<file path="config.mk">
export PLATFORM = asap7
export DESIGN_NAME = alu_bist
export DESIGN_NICKNAME = d
export VERILOG_FILES = /design/src/rtl/alu_defs.sv /design/src/rtl/alu_bist_rom.sv /design/src/rtl/alu_bist.sv
export SDC_FILE = /design/constraint.sdc
export NUM_CORES = 1
export LEC_CHECK = 0
export ABC_AREA = 1
export ABC_CLOCK_PERIOD_IN_PS = 880
export BUFFER_PORTS_ARGS = -buffer_cell BUFx2_ASAP7_75t_R
export CORE_ASPECT_RATIO = 0.9
export CORE_MARGIN = 1.5
export CORE_UTILIZATION = 31
export CORNER = TC
export DETAILED_ROUTE_END_ITERATION = 8
export SKIP_CTS_REPAIR_TIMING = 1
export SLEW_MARGIN = 10
export SYNTH_ARGS = -nofsm -noshare
export SYNTH_HDL_FRONTEND = slang
export SYNTH_SLANG_ARGS = --single-unit
</file>
<file path="constraint.sdc">
# times in ps, capacitances in fF
create_clock -name clk -period 880 [get_ports clk]
set_clock_uncertainty 10 [all_clocks]
set_input_delay 44 -clock clk [delete_from_list [all_inputs] [get_ports clk]]
set_output_delay 44 -clock clk [all_outputs]
set_load 3 [all_outputs]
</file>
<file path="src/rtl/alu_defs.sv">
// Shared ALU operation codes, BIST state encodings and the table record
// used by the ALU self-test sequencer.
package alu_defs;

    localparam logic [2:0] ALU_AND = 3'b000;
    localparam logic [2:0] ALU_OR  = 3'b001;
    localparam logic [2:0] ALU_ADD = 3'b010;
    localparam logic [2:0] ALU_SUB = 3'b110;
    localparam logic [2:0] ALU_SLT = 3'b111;

    typedef enum logic [1:0] {
        ST_IDLE  = 2'b00,
        ST_APPLY = 2'b01,
        ST_CHECK = 2'b10,
        ST_DONE  = 2'b11
    } bist_state_e;

    typedef struct packed {
        logic [31:0] a;
        logic [31:0] b;
        logic [2:0]  ctrl;
        logic [31:0] exp_result;
        logic        exp_zero;
    } bist_vec_t;

endpackage

</file>
<file path="src/rtl/alu_bist_rom.sv">
// Fixed self-test vector table: index -> operands, operation and expected
// ALU response. Out-of-range indices read back as all zeros.
module alu_bist_rom
    import alu_defs::*;
#(
    parameter int IDX_W = 3
) (
    input  logic [IDX_W-1:0] idx,
    output bist_vec_t        vec
);

    // Table lookup
    always_comb begin
        vec = '0;
        case (idx)
            IDX_W'(0): vec = '{a: 32'd10,         b: 32'd15,         ctrl: ALU_ADD,
                               exp_result: 32'd25,         exp_zero: 1'b0};
            IDX_W'(1): vec = '{a: 32'd20,         b: 32'd5,          ctrl: ALU_SUB,
                               exp_result: 32'd15,         exp_zero: 1'b0};
            IDX_W'(2): vec = '{a: 32'd30,         b: 32'd30,         ctrl: ALU_SUB,
                               exp_result: 32'd0,          exp_zero: 1'b1};
            IDX_W'(3): vec = '{a: 32'hF0F0_F0F0,  b: 32'h0F0F_0F0F,  ctrl: ALU_AND,
                               exp_result: 32'h0000_0000,  exp_zero: 1'b1};
            IDX_W'(4): vec = '{a: 32'hF000_0000,  b: 32'h0F00_0000,  ctrl: ALU_OR,
                               exp_result: 32'hFF00_0000,  exp_zero: 1'b0};
            IDX_W'(5): vec = '{a: 32'd5,          b: 32'd10,         ctrl: ALU_SLT,
                               exp_result: 32'd1,          exp_zero: 1'b0};
            IDX_W'(6): vec = '{a: 32'd15,         b: 32'd10,         ctrl: ALU_SLT,
                               exp_result: 32'd0,          exp_zero: 1'b1};
            default:   vec = '0;
        endcase
    end

endmodule

</file>
<file path="src/rtl/alu_bist.sv">
// ALU built-in self-test sequencer: plays the vector table onto the ALU
// inputs, two cycles per vector, and accumulates pass/fail status.
module alu_bist
    import alu_defs::*;
#(
    parameter int NUM_VECTORS = 7,
    parameter int IDX_W       = 3
) (
    input  logic              clk,
    input  logic              reset,
    input  logic              start,
    output logic [31:0]       A,
    output logic [31:0]       B,
    output logic [2:0]        ALUControl,
    input  logic [31:0]       ALUResult,
    input  logic              Zero,
    output logic              busy,
    output logic              done,
    output logic              pass,
    output logic [7:0]        err_count,
    output logic [IDX_W-1:0]  fail_idx,
    output logic              fail_seen
);

    localparam logic [IDX_W-1:0] LAST_IDX = IDX_W'(NUM_VECTORS - 1);

    bist_state_e      state_q, state_d;
    logic [IDX_W-1:0] idx_q, idx_d;
    logic [31:0]      a_q, a_d;
    logic [31:0]      b_q, b_d;
    logic [2:0]       ctrl_q, ctrl_d;
    logic [31:0]      exp_result_q, exp_result_d;
    logic             exp_zero_q, exp_zero_d;
    logic             busy_q, busy_d;
    logic             done_q, done_d;
    logic             pass_q, pass_d;
    logic [7:0]       err_count_q, err_count_d;
    logic [IDX_W-1:0] fail_idx_q, fail_idx_d;
    logic             fail_seen_q, fail_seen_d;

    logic [IDX_W-1:0] rom_idx_s;
    bist_vec_t        rom_vec_s;
    logic             mismatch_s;

    // Expected values are latched with the operands, so a single ROM port
    // can already point at the next entry while the current one is checked.
    assign rom_idx_s  = (state_q == ST_CHECK) ? (idx_q + IDX_W'(1)) : IDX_W'(0);
    assign mismatch_s = (ALUResult != exp_result_q) || (Zero != exp_zero_q);

    alu_bist_rom #(
        .IDX_W (IDX_W)
    ) u_rom (
        .idx (rom_idx_s),
        .vec (rom_vec_s)
    );

    // Next-state, operand sequencing and status update
    always_comb begin
        state_d      = state_q;
        idx_d        = idx_q;
        a_d          = a_q;
        b_d          = b_q;
        ctrl_d       = ctrl_q;
        exp_result_d = exp_result_q;
        exp_zero_d   = exp_zero_q;
        busy_d       = busy_q;
        done_d       = done_q;
        pass_d       = pass_q;
        err_count_d  = err_count_q;
        fail_idx_d   = fail_idx_q;
        fail_seen_d  = fail_seen_q;

        case (state_q)
            ST_IDLE, ST_DONE: begin
                if (start) begin
                    state_d      = ST_APPLY;
                    idx_d        = '0;
                    a_d          = rom_vec_s.a;
                    b_d          = rom_vec_s.b;
                    ctrl_d       = rom_vec_s.ctrl;
                    exp_result_d = rom_vec_s.exp_result;
                    exp_zero_d   = rom_vec_s.exp_zero;
                    busy_d       = 1'b1;
                    done_d       = 1'b0;
                    pass_d       = 1'b0;
                    err_count_d  = 8'd0;
                    fail_idx_d   = '0;
                    fail_seen_d  = 1'b0;
                end else begin
                    state_d = state_q;
                end
            end
            ST_APPLY: begin
                state_d = ST_CHECK;
            end
            ST_CHECK: begin
                if (mismatch_s) begin
                    if (err_count_q != 8'hFF) begin
                        err_count_d = err_count_q + 8'd1;
                    end else begin
                        err_count_d = err_count_q;
                    end
                    if (!fail_seen_q) begin
                        fail_idx_d  = idx_q;
                        fail_seen_d = 1'b1;
                    end else begin
                        fail_idx_d  = fail_idx_q;
                    end
                end else begin
                    err_count_d = err_count_q;
                end
                // pass must reflect the last vector's outcome too
                if (idx_q == LAST_IDX) begin
                    state_d = ST_DONE;
                    busy_d  = 1'b0;
                    done_d  = 1'b1;
                    pass_d  = (err_count_d == 8'd0);
                end else begin
                    state_d      = ST_APPLY;
                    idx_d        = idx_q + IDX_W'(1);
                    a_d          = rom_vec_s.a;
                    b_d          = rom_vec_s.b;
                    ctrl_d       = rom_vec_s.ctrl;
                    exp_result_d = rom_vec_s.exp_result;
                    exp_zero_d   = rom_vec_s.exp_zero;
                end
            end
            default: begin
                state_d = ST_IDLE;
            end
        endcase
    end

    // State and output registers with synchronous reset
    always_ff @(posedge clk) begin
        if (reset) begin
            state_q      <= ST_IDLE;
            idx_q        <= '0;
            a_q          <= 32'd0;
            b_q          <= 32'd0;
            ctrl_q       <= 3'b000;
            exp_result_q <= 32'd0;
            exp_zero_q   <= 1'b0;
            busy_q       <= 1'b0;
            done_q       <= 1'b0;
            pass_q       <= 1'b0;
            err_count_q  <= 8'd0;
            fail_idx_q   <= '0;
            fail_seen_q  <= 1'b0;
        end else begin
            state_q      <= state_d;
            idx_q        <= idx_d;
            a_q          <= a_d;
            b_q          <= b_d;
            ctrl_q       <= ctrl_d;
            exp_result_q <= exp_result_d;
            exp_zero_q   <= exp_zero_d;
            busy_q       <= busy_d;
            done_q       <= done_d;
            pass_q       <= pass_d;
            err_count_q  <= err_count_d;
            fail_idx_q   <= fail_idx_d;
            fail_seen_q  <= fail_seen_d;
        end
    end

    assign A          = a_q;
    assign B          = b_q;
    assign ALUControl = ctrl_q;
    assign busy       = busy_q;
    assign done       = done_q;
    assign pass       = pass_q;
    assign err_count  = err_count_q;
    assign fail_idx   = fail_idx_q;
    assign fail_seen  = fail_seen_q;

endmodule

</file>
==> results of run 1 <==
per-layer routing:
layer / GRT usage (%) / vias to the layer above / part of all wire (%)
M3: 9.64 / 208 / 43
M6: 0 / 0 / 0
M5: 2.18 / 0 / 7.8
M2: 11.6 / 1568 / 40
M1: - / 1265 / -
M4: 2.08 / 83 / 8.7
M7: 0 / - / 0
flip-flops by register name, summed over array words and instances, names as in the netlist:
signal        cells
done              1
A                 4
busy              1
exp_result_q      5
fail_seen         1
idx_q             3
fail_idx          3
ALUControl        2
state_q           2
B                 6
pass              1
exp_zero_q        1
err_count         8
cells in the final DEF, fill, tap and decap left out, types with 6 or more instances in the layout:
master    count
AND3x1       13
NAND2x1      39
DFFHQNx1     38
BUFx2        90
TIELOx1      27
AOI21x1      13
NOR2x1       55
AO21x1       21
OAI21x1      16
OR3x1         6
AND2x2       13
INVx1        58
AO32x1        8
XOR2x2       10
logic make-up after synthesis:
group	Yosys count	share of synthesized area (%)
compound gates	68	16.9
xor+xnor	14	5.31
buf+inv	126	18.0
flops	38	25.7
other cells	1	0.101
simple gates	147	34.0
cell type report:
type	instances	area [um2]
fillers	698	84.4
flip-flops and latches	38	11.1
multi-input cells	229	24.3
well taps	80	2.33
clock buffers	8	1.27
inverters	65	3.03
tie cells	27	1.18
repair buffers	90	6.56
synthesized netlist by cell type (all sizes together):
cell type and n:
AND2 15, AND3 14, AND4 1, AO21 22, AO22 1, AO221 1, AO32 8, AOI21 13
BUF 61, DFFHQN 38, INV 65, NAND2 44, NAND3 6, NOR2 57, NOR3 4, OA21 3
OA211 4, OAI21 16, OR3 6, TIELO 1, XNOR2 4, XOR2 10
through the flow:
| step | total power [mW] | instance area, um2 | hold slack [ps] |
|---|---|---|---|
| after detailed placement | 0.0918 | 48.4 | 43.4 |
| after global placement | 0.0916 | 48.4 | 43.0 |
| final | 0.136 | 49.7 | 9.80 |
| after global routing | 0.140 | 49.7 | 10.1 |
| after floorplan | 0.0861 | 44.3 | 41.4 |
| after CTS | 0.136 | 49.7 | 9.35 |
power groups by stage:
| stage | clock, mW | sequential (mW) | combinational, mW |
|---|---|---|---|
| finish | 0.0463 | 0.0567 | 0.0327 |
| global route | 0.0479 | 0.0570 | 0.0347 |
| CTS | 0.0466 | 0.0568 | 0.0330 |
| detailed placement | 0 | 0.0589 | 0.0329 |
| global placement | 0 | 0.0589 | 0.0327 |
| floorplan | 0 | 0.0584 | 0.0277 |
how the worst min path moves through the flow:
stage / from / endpoint / slack (ps) / depth (start not counted)
floorplan: fail_idx[1] / fail_idx[1] / 41 / 1
global placement: fail_idx[1] / fail_idx[1] / 43 / 1
detailed placement: fail_idx[1] / fail_idx[1] / 43 / 1
CTS: reset / pass / 9 / 2
global route: reset / err_count[0] / 10 / 2
finish: reset / ALUControl[1] / 10 / 2
==> run_results.csv, run 1 <==
group,metric,value,unit
timing,fin_crit,334,ps
worst_setup_path,worstPathMaxFanout,10,
worst_setup_path,crit_type,"reg -> reg",
placement,place_inst,529,
clock_network,clock-sinks,38,
worst_setup_path,cpMostUsedCell,"NAND2x2",
placement,io_buffers,90,
clock_network,htree_levels,2,
pwr,leakage,42.9,nW
detailed_routing,routed-wl-m3,412,um
detailed_routing,wl_per_cell,1.77,um
pwr,switching_share,29.7,%
clock_network,numCtsBuffers,5,
floorplan,start_util,32.2,%
timing,rsz0062_at_grt,"false",
clock_network,clockBufferDepth,2,
timing,fmax,2.99,GHz
finish,area_delta_synth_final,15.3,%
finish,instances_no_fill,537,
worst_setup_path,cp.required,913,ps
timing,final.setup.tns,0,ps
placement,routabilityCongestion,0.537,
yosys,synth.distinct_cells,35,
worst_setup_path,path_depth,10,
global_route,gr-usage-all-layers,5.20,%
worst_setup_path,crit_slowest_cell,"DFFHQNx1",
worst_setup_path,path_cells,"NAND2x1 -> NOR2x1 -> AOI21x1 -> NOR3x2 -> NAND2x2 -> NAND2x2 -> NAND2x2 -> NAND2x1 -> AO21x1 -> AOI21x1",
worst_setup_path,r2r-end,"err_count[6]",
detailed_routing,wl_m4,83,um
worst_setup_path,crit_start,"exp_result_q[30]",
floorplan,core_area,134,um2
yosys,ys_warn_count,1,
yosys,synth-seq-area-share,25.7,%
global_route,grt-ovfl-total,0,
outcome,status,"complete, no violations",
timing,setup_violations,0,
pwr,power_density,2730,mW/mm2
worst_setup_path,critPathTopFamily,"simple AND/OR/NAND/NOR gates",
pwr,p_sw,40.4,uW
clock_network,cts_tree,"built",
timing,hold_viol_final,0,
yosys,synth_cells,394,
min_path,hold_path.class,"in -> reg",
detailed_routing,antenna_left,0,
yosys,synth.area.top_cells,"DFFHQNx1 26%, NOR2x1 11%, BUFx2 10%, NAND2x1 7.9%, INVx1 5.9%",
floorplan,dieArea,219,um2
clock_network,clk_pin_slew_worst_paths,24,ps
worst_setup_path,crit_path_end,"err_count[6]",
detailed_routing,routed_wl,951,um
clock_network,cts_root_buffer,"BUFx4",
worst_setup_path,cp-end-kind,"flop",
global_route,grt_max_degree,27,
timing,worst_slew_pin_slew,169,ps
yosys,ys_seq_elements,38,
placement,pre_cts_slack,543,ps
floorplan,io_pins,118,
placement,dpl.hpwl,825,um
timing,slew_headroom,47.2,%
detailed_routing,drc,0,
worst_setup_path,cp.arrival,367,ps
floorplan,die_h,14.2,um
detailed_routing,vias,3124,
floorplan,num_rows,40,
worst_setup_path,cp-start-kind,"flop",
detailed_routing,vias_per_cell,5.82,
finish,drive_above_1_share,33.0,%
timing,post-route-worst-setup-slack,546,ps
timing,slew_viol_final,0,
worst_setup_path,r2r_start,"exp_result_q[30]",
finish,fin_util,37.1,%
pwr,clkPwrFrac,34.1,%
yosys,yosys.area.top_type,"DFFHQNx1",
global_route,grt_pass1_vias,2971,
detailed_routing,first_pass_iters,4,
worst_setup_path,slowest_delay,100,ps
job,max_cap_viol_count,0,
worst_setup_path,critPathBufInv,0,
yosys,avgSynthCellArea,0.109,um2
pwr,p_int,95.4,uW
detailed_routing,m2Wirelength,381,um
floorplan,die_w,15.4,um
pwr,vdd_drop_max,1.07,mV
finish,final_nets,492,
yosys,synth_area,43.1,um2
pwr,seqPwrFrac,41.8,%
yosys,synth_top_area_share,25.7,%
detailed_routing,drt_iter0_markers,64,
finish,diodes,0,
pwr,comb_power_share,24.1,%
clock_network,clock_latency,56,ps
worst_setup_path,ff2ff_path_depth,10,
timing,final_min_period_over_clock_period,38.0,%
worst_setup_path,r2r_slack,546,ps
global_route,grt_pass1_wl,1470,um
No activity file was read; power rests on OpenSTA's default activity.
==> run 2: changes to the inputs <==
ABC_CLOCK_PERIOD_IN_PS = 280   (was 880)
clock period = 280 ps   (was 880 ps; I/O delays follow)
==> run_results.csv, run 2 (synthesis results as in run 1) <==
group,metric,value,unit
finish,layout_common_cells,"93 x BUFx2, 56 x INVx1, 54 x NOR2x1, 39 x NAND2x1, 38 x DFFHQNx1",
timing,slew_viol_final,0,
detailed_routing,wl_per_cell,1.68,um
timing,final_min_period_over_clock_period,103,%
timing,timing.hold.ws,1.91,ps
worst_setup_path,cp-end-kind,"flop",
floorplan,start_util,32.2,%
global_route,m2_usage,11.8,%
pwr,p_sw,127,uW
timing,worst_slew_pin_slew,111,ps
detailed_routing,first_pass_iters,3,
pwr,switching_share,31.6,%
clock_network,numCtsBuffers,5,
finish,mostFrequentLayoutCell,"BUFx2",
detailed_routing,antenna_left,0,
outcome,status,"complete, but fails checks",
min_path,hold_path_depth,5,
timing,fin_crit,288,ps
detailed_routing,routed_wl,962,um
finish,drive_above_1_share,38.7,%
clock_network,clock_latency,57,ps
clock_network,clockBufferDepth,2,
global_route,grt_max_degree,22,
pwr,p_int,275,uW
detailed_routing,drc,0,
clock_network,clock-sinks,38,
min_path,hold_path.class,"in -> reg",
clock_network,cts_root_buffer,"BUFx4",
floorplan,dieArea,219,um2
placement,place_inst,561,
global_route,gr-usage-all-layers,5.28,%
finish,fillers,714,
global_route,globalRoutem3Util,10.0,%
detailed_routing,vias,3251,
clock_network,htree_levels,2,
pwr,leakage,48.9,nW
floorplan,die_w,15.4,um
floorplan,core_area,134,um2
placement,placed_area,51.3,um2
finish,final_nets,529,
timing,setup_violations,3,
worst_setup_path,worstPathMaxFanout,10,
global_route,grt-ovfl-total,0,
timing,post-route-worst-setup-slack,-8.48,ps
worst_setup_path,ff2ff_path_depth,11,
pwr,power_density,7630,mW/mm2
placement,dpl.hpwl,840,um
pwr,vdd_drop_max,2.29,mV
clock_network,cts_tree,"built",
finish,instances_no_fill,574,
global_route,use_m4,1.82,%
pwr,clkPwrFrac,27.7,%
finish,diodes,0,
placement,routabilityCongestion,0.534,
pwr,comb_power_share,28.2,%
timing,fmax,3.47,GHz
floorplan,io_pins,118,
global_route,busiest_layer,"M2",
finish,finalInstanceArea,52.7,um2
detailed_routing,drt_iter0_markers,45,
job,max_cap_viol_count,0,
timing,rsz0062_at_grt,"true",
worst_setup_path,crit_type,"reg -> reg",
finish,largest_reg_flops,8,
worst_setup_path,cp-start-kind,"flop",
clock_network,clk_pin_slew_worst_paths,22,ps
placement,io_buffers,90,
finish,area_delta_synth_final,22.3,%
outcome,violations,"negative setup slack",
pwr,seqPwrFrac,44.1,%
worst_setup_path,cp.arrival,332,ps
global_route,grt_pass1_vias,3084,
global_route,grt_pass1_wl,1500,um
timing,slew_headroom,65.3,%
worst_setup_path,cp.required,323,ps
floorplan,die_h,14.2,um
timing,hold_viol_final,0,
detailed_routing,vias_per_cell,5.66,
floorplan,num_rows,40,
## run 2: cell types whose count changed in the layout (fill, tap and decap cells not counted)
cell / previous run / this run
BUFx6f: 0 / 1
BUFx24: 1 / 0
BUFx2: 90 / 93
INVx4: 0 / 1
INVx1: 58 / 56
BUFx3: 0 / 34
NOR2x2: 2 / 3
INVx2: 3 / 4
NOR2x1: 55 / 54
## run 2: worst paths after layout
path	slack [ps]	from	to
worst max-delay path	-8	exp_result_q[30]	err_count[3]
worst min-delay path	2	start	state_q[0]
worst max register to register	-8	exp_result_q[30]	err_count[3]
worst min register to register	43	fail_idx[1]	fail_idx[1]
## run 2: per-layer routing
metal  routed length [um]  up-vias
M5                     72        0
M6                      0        0
M7                      0        -
M3                    418      196
M1                      -     1340
M4                     82       82
M2                    389     1633
## run 2: worst max-delay path, cell delays in order, from the launching register on
cell and delay (ps):
DFFHQNx1 55, BUFx6f 28, INVx5 11, NOR2x1 15, NAND2x1 15, OAI21x1 17
NAND3x2 20, OAI21x1 16, XOR2x2 39, NOR2x1 13, AO21x1 25, AND2x4 18
## run 2: through the flow
| stage | power, mW | setup TNS, ps | setup slack (ps) | util, % |
|---|---|---|---|---|
| global placement | 0.295 | -6.04 | -5.06 | 38.3 |
| global route | 0.415 | -71.8 | -17.4 | 39.3 |
| detailed placement | 0.295 | -18.9 | -9.67 | 38.3 |
| floorplan | 0.271 | -15.3 | -5.09 | - |
| CTS | 0.401 | -18.6 | -7.57 | 38.9 |
| finish | 0.402 | -16.9 | -8.48 | 39.3 |
## run 2: area by class of cell
class	instances	area, um2	share of cell area [%]
clock buffer	8	0.904	1.71
inverter	65	3.09	5.86
multi-input combinational	229	24.3	46.1
sequential	38	11.1	21.0
tap	80	2.33	4.42
tie	27	1.18	2.24
timing repair buffer	127	9.83	18.6
## run 2: power groups by stage
stage / combinational [mW] / sequential, mW / clock (mW)
floorplan: 0.0869 / 0.184 / 0
global route: 0.120 / 0.178 / 0.118
global placement: 0.111 / 0.184 / 0
CTS: 0.111 / 0.177 / 0.112
detailed placement: 0.111 / 0.184 / 0
finish: 0.113 / 0.177 / 0.111
==> run 3: changes to the inputs <==
--- a/config.mk
+++ b/config.mk
@@ -10,3 +10,3 @@
 export BUFFER_PORTS_ARGS = -buffer_cell BUFx2_ASAP7_75t_R
-export CORE_ASPECT_RATIO = 0.9
+export CORE_ASPECT_RATIO = 1.4
 export CORE_MARGIN = 1.5
--- a/constraint.sdc
+++ b/constraint.sdc
@@ -5,2 +5,2 @@
 set_output_delay 14 -clock clk [all_outputs]
-set_load 3 [all_outputs]
+set_load 10 [all_outputs]
==> run_results.csv, run 3 (synthesis results as in run 1) <==
group,metric,value,unit
outcome,status,"complete, but fails checks",
outcome,violations,"negative setup slack",
worst_setup_path,ff2ff_path_depth,11,
worst_setup_path,r2r-end,"pass",
finish,final_nets,532,
timing,post-route-worst-setup-slack,-11.9,ps
worst_setup_path,crit_type,"reg -> reg",
floorplan,start_util,31.5,%
pwr,p_int,257,uW
timing,timing.hold.ws,0.671,ps
detailed_routing,antenna_left,0,
global_route,gr-usage-all-layers,5.41,%
job,max_cap_viol_count,0,
timing,worst_slew_pin_slew,111,ps
detailed_routing,wl_per_cell,1.64,um
clock_network,numCtsBuffers,5,
timing,slew_headroom,65.3,%
pwr,leakage,49.2,nW
finish,largest_reg_flops,8,
pwr,comb_power_share,35.3,%
floorplan,dieArea,220,um2
global_route,grt_max_degree,21,
floorplan,num_rows,51,
min_path,min-delay-start,"reset",
timing,hold_viol_final,0,
clock_network,clock_latency,58,ps
floorplan,die_w,13.0,um
timing,fin_crit,292,ps
global_route,grt-ovfl-total,0,
detailed_routing,routed_wl,982,um
pwr,p_sw,166,uW
detailed_routing,vias_per_cell,5.40,
clock_network,cts_tree,"built",
worst_setup_path,cp.arrival,326,ps
placement,pre_cts_slack,-10.2,ps
worst_setup_path,cp-end-kind,"flop",
global_route,grt_pass1_vias,3219,
worst_setup_path,worstPathMaxFanout,5,
worst_setup_path,r2r_slack,-12,ps
pwr,vdd_drop_max,2.13,mV
clock_network,cts_root_buffer,"BUFx4",
floorplan,die_h,17.0,um
worst_setup_path,cp.required,314,ps
pwr,power,423,uW
finish,diodes,0,
placement,routabilityCongestion,0.541,
worst_setup_path,cp-start-kind,"flop",
detailed_routing,first_pass_iters,3,
finish,fin_util,39.1,%
clock_network,htree_levels,2,
floorplan,io_pins,118,
min_path,hold-path-endpoint,"exp_result_q[4]",
timing,final_min_period_over_clock_period,104,%
timing,slew_viol_final,0,
placement,dpl.hpwl,863,um
floorplan,core_area,137,um2
global_route,grt_pass1_wl,1520,um
placement,io_buffers,90,
pwr,clkPwrFrac,22.8,%
clock_network,clockBufferDepth,2,
finish,area_delta_synth_final,24.1,%
detailed_routing,drt_iter0_markers,24,
clock_network,clk_pin_slew_worst_paths,26,ps
pwr,switching_share,39.2,%
timing,fmax,3.43,GHz
min_path,hold_path.class,"in -> reg",
timing,rsz0062_at_grt,"true",
placement,placed_area,52.0,um2
finish,mostFrequentLayoutCell,"BUFx2",
timing,setup_violations,6,
clock_network,clock-sinks,38,
pwr,seqPwrFrac,41.9,%
detailed_routing,vias,3236,
pwr,power_density,7900,mW/mm2
finish,finalInstanceArea,53.5,um2
finish,drive_above_1_share,38.8,%
worst_setup_path,r2r_start,"exp_result_q[30]",
finish,layout_common_cells,"92 x BUFx2, 57 x INVx1, 54 x NOR2x1, 39 x NAND2x1, 38 x DFFHQNx1",
min_path,hold_path_depth,4,
detailed_routing,drc,0,
-- run 3: changes by cell type in the layout (fill, tap and decap cells not counted) --
cell | previous run | this run
INVx5 | 1 | 2
BUFx10 | 1 | 0
INVx1 | 56 | 57
INVx4 | 1 | 0
INVx2 | 4 | 3
BUFx2 | 93 | 92
BUFx6f | 1 | 2
BUFx3 | 34 | 36
BUFx4f | 1 | 0
INVx3 | 3 | 6
-- run 3: stage by stage --
stage,setup TNS [ps],instances
final,-35.6,599
after floorplan,-16.3,420
after CTS,-34.7,592
after global routing,-114,599
after detailed placement,-22.7,584
after global placement,-14.3,584
-- run 3: worst max-delay path, stage by stage (launching register included) --
cell and delay [ps]:
DFFHQNx1 62, BUFx3 29, NOR2x1 19, NAND2x1 18
OAI21x1 17, NAND3x2 23, OAI21x1 16, XOR2x2 38
NAND2x1 11, NOR2x1 13, NAND2x1 11, AOI21x1 12
-- run 3: worst max-delay path by stage --
stage                                 from    to  slack [ps]
after floorplan                 state_q[0]  B[0]          -5
after global placement          exp_zero_q  pass          -7
after detailed placement   exp_result_q[2]  pass         -10
after CTS                  exp_result_q[2]  pass         -11
after global routing      exp_result_q[30]  pass         -23
final                     exp_result_q[30]  pass         -12
-- run 3: area by class of cell --
class | count | area, um2
sequential | 38 | 11.1
clock inverter | 3 | 0.248
tie | 27 | 1.18
timing repair buffer | 130 | 10.1
inverter | 65 | 3.06
fill | 756 | 83.3
tap | 102 | 2.97
clock buffer | 5 | 0.510
multi-input combinational | 229 | 24.3
-- run 3: power groups by stage --
stage	combinational [mW]	clock, mW	sequential, mW
CTS	0.146	0.0986	0.178
finish	0.149	0.0963	0.177
detailed placement	0.146	0	0.184
global placement	0.146	0	0.184
floorplan	0.121	0	0.184
global route	0.156	0.104	0.178
-- run 3: routing by layer --
metal | global-route usage, % | routed length [um] | up-vias | part of all wire (%)
M7 | 0 | 0 | - | 0
M6 | 0 | 0 | 0 | 0
M5 | 2.41 | 65 | 0 | 6.6
M4 | 1.79 | 69 | 75 | 7.0
M3 | 11.9 | 500 | 176 | 51
M2 | 10.1 | 346 | 1640 | 35
M1 | - | - | 1345 | -
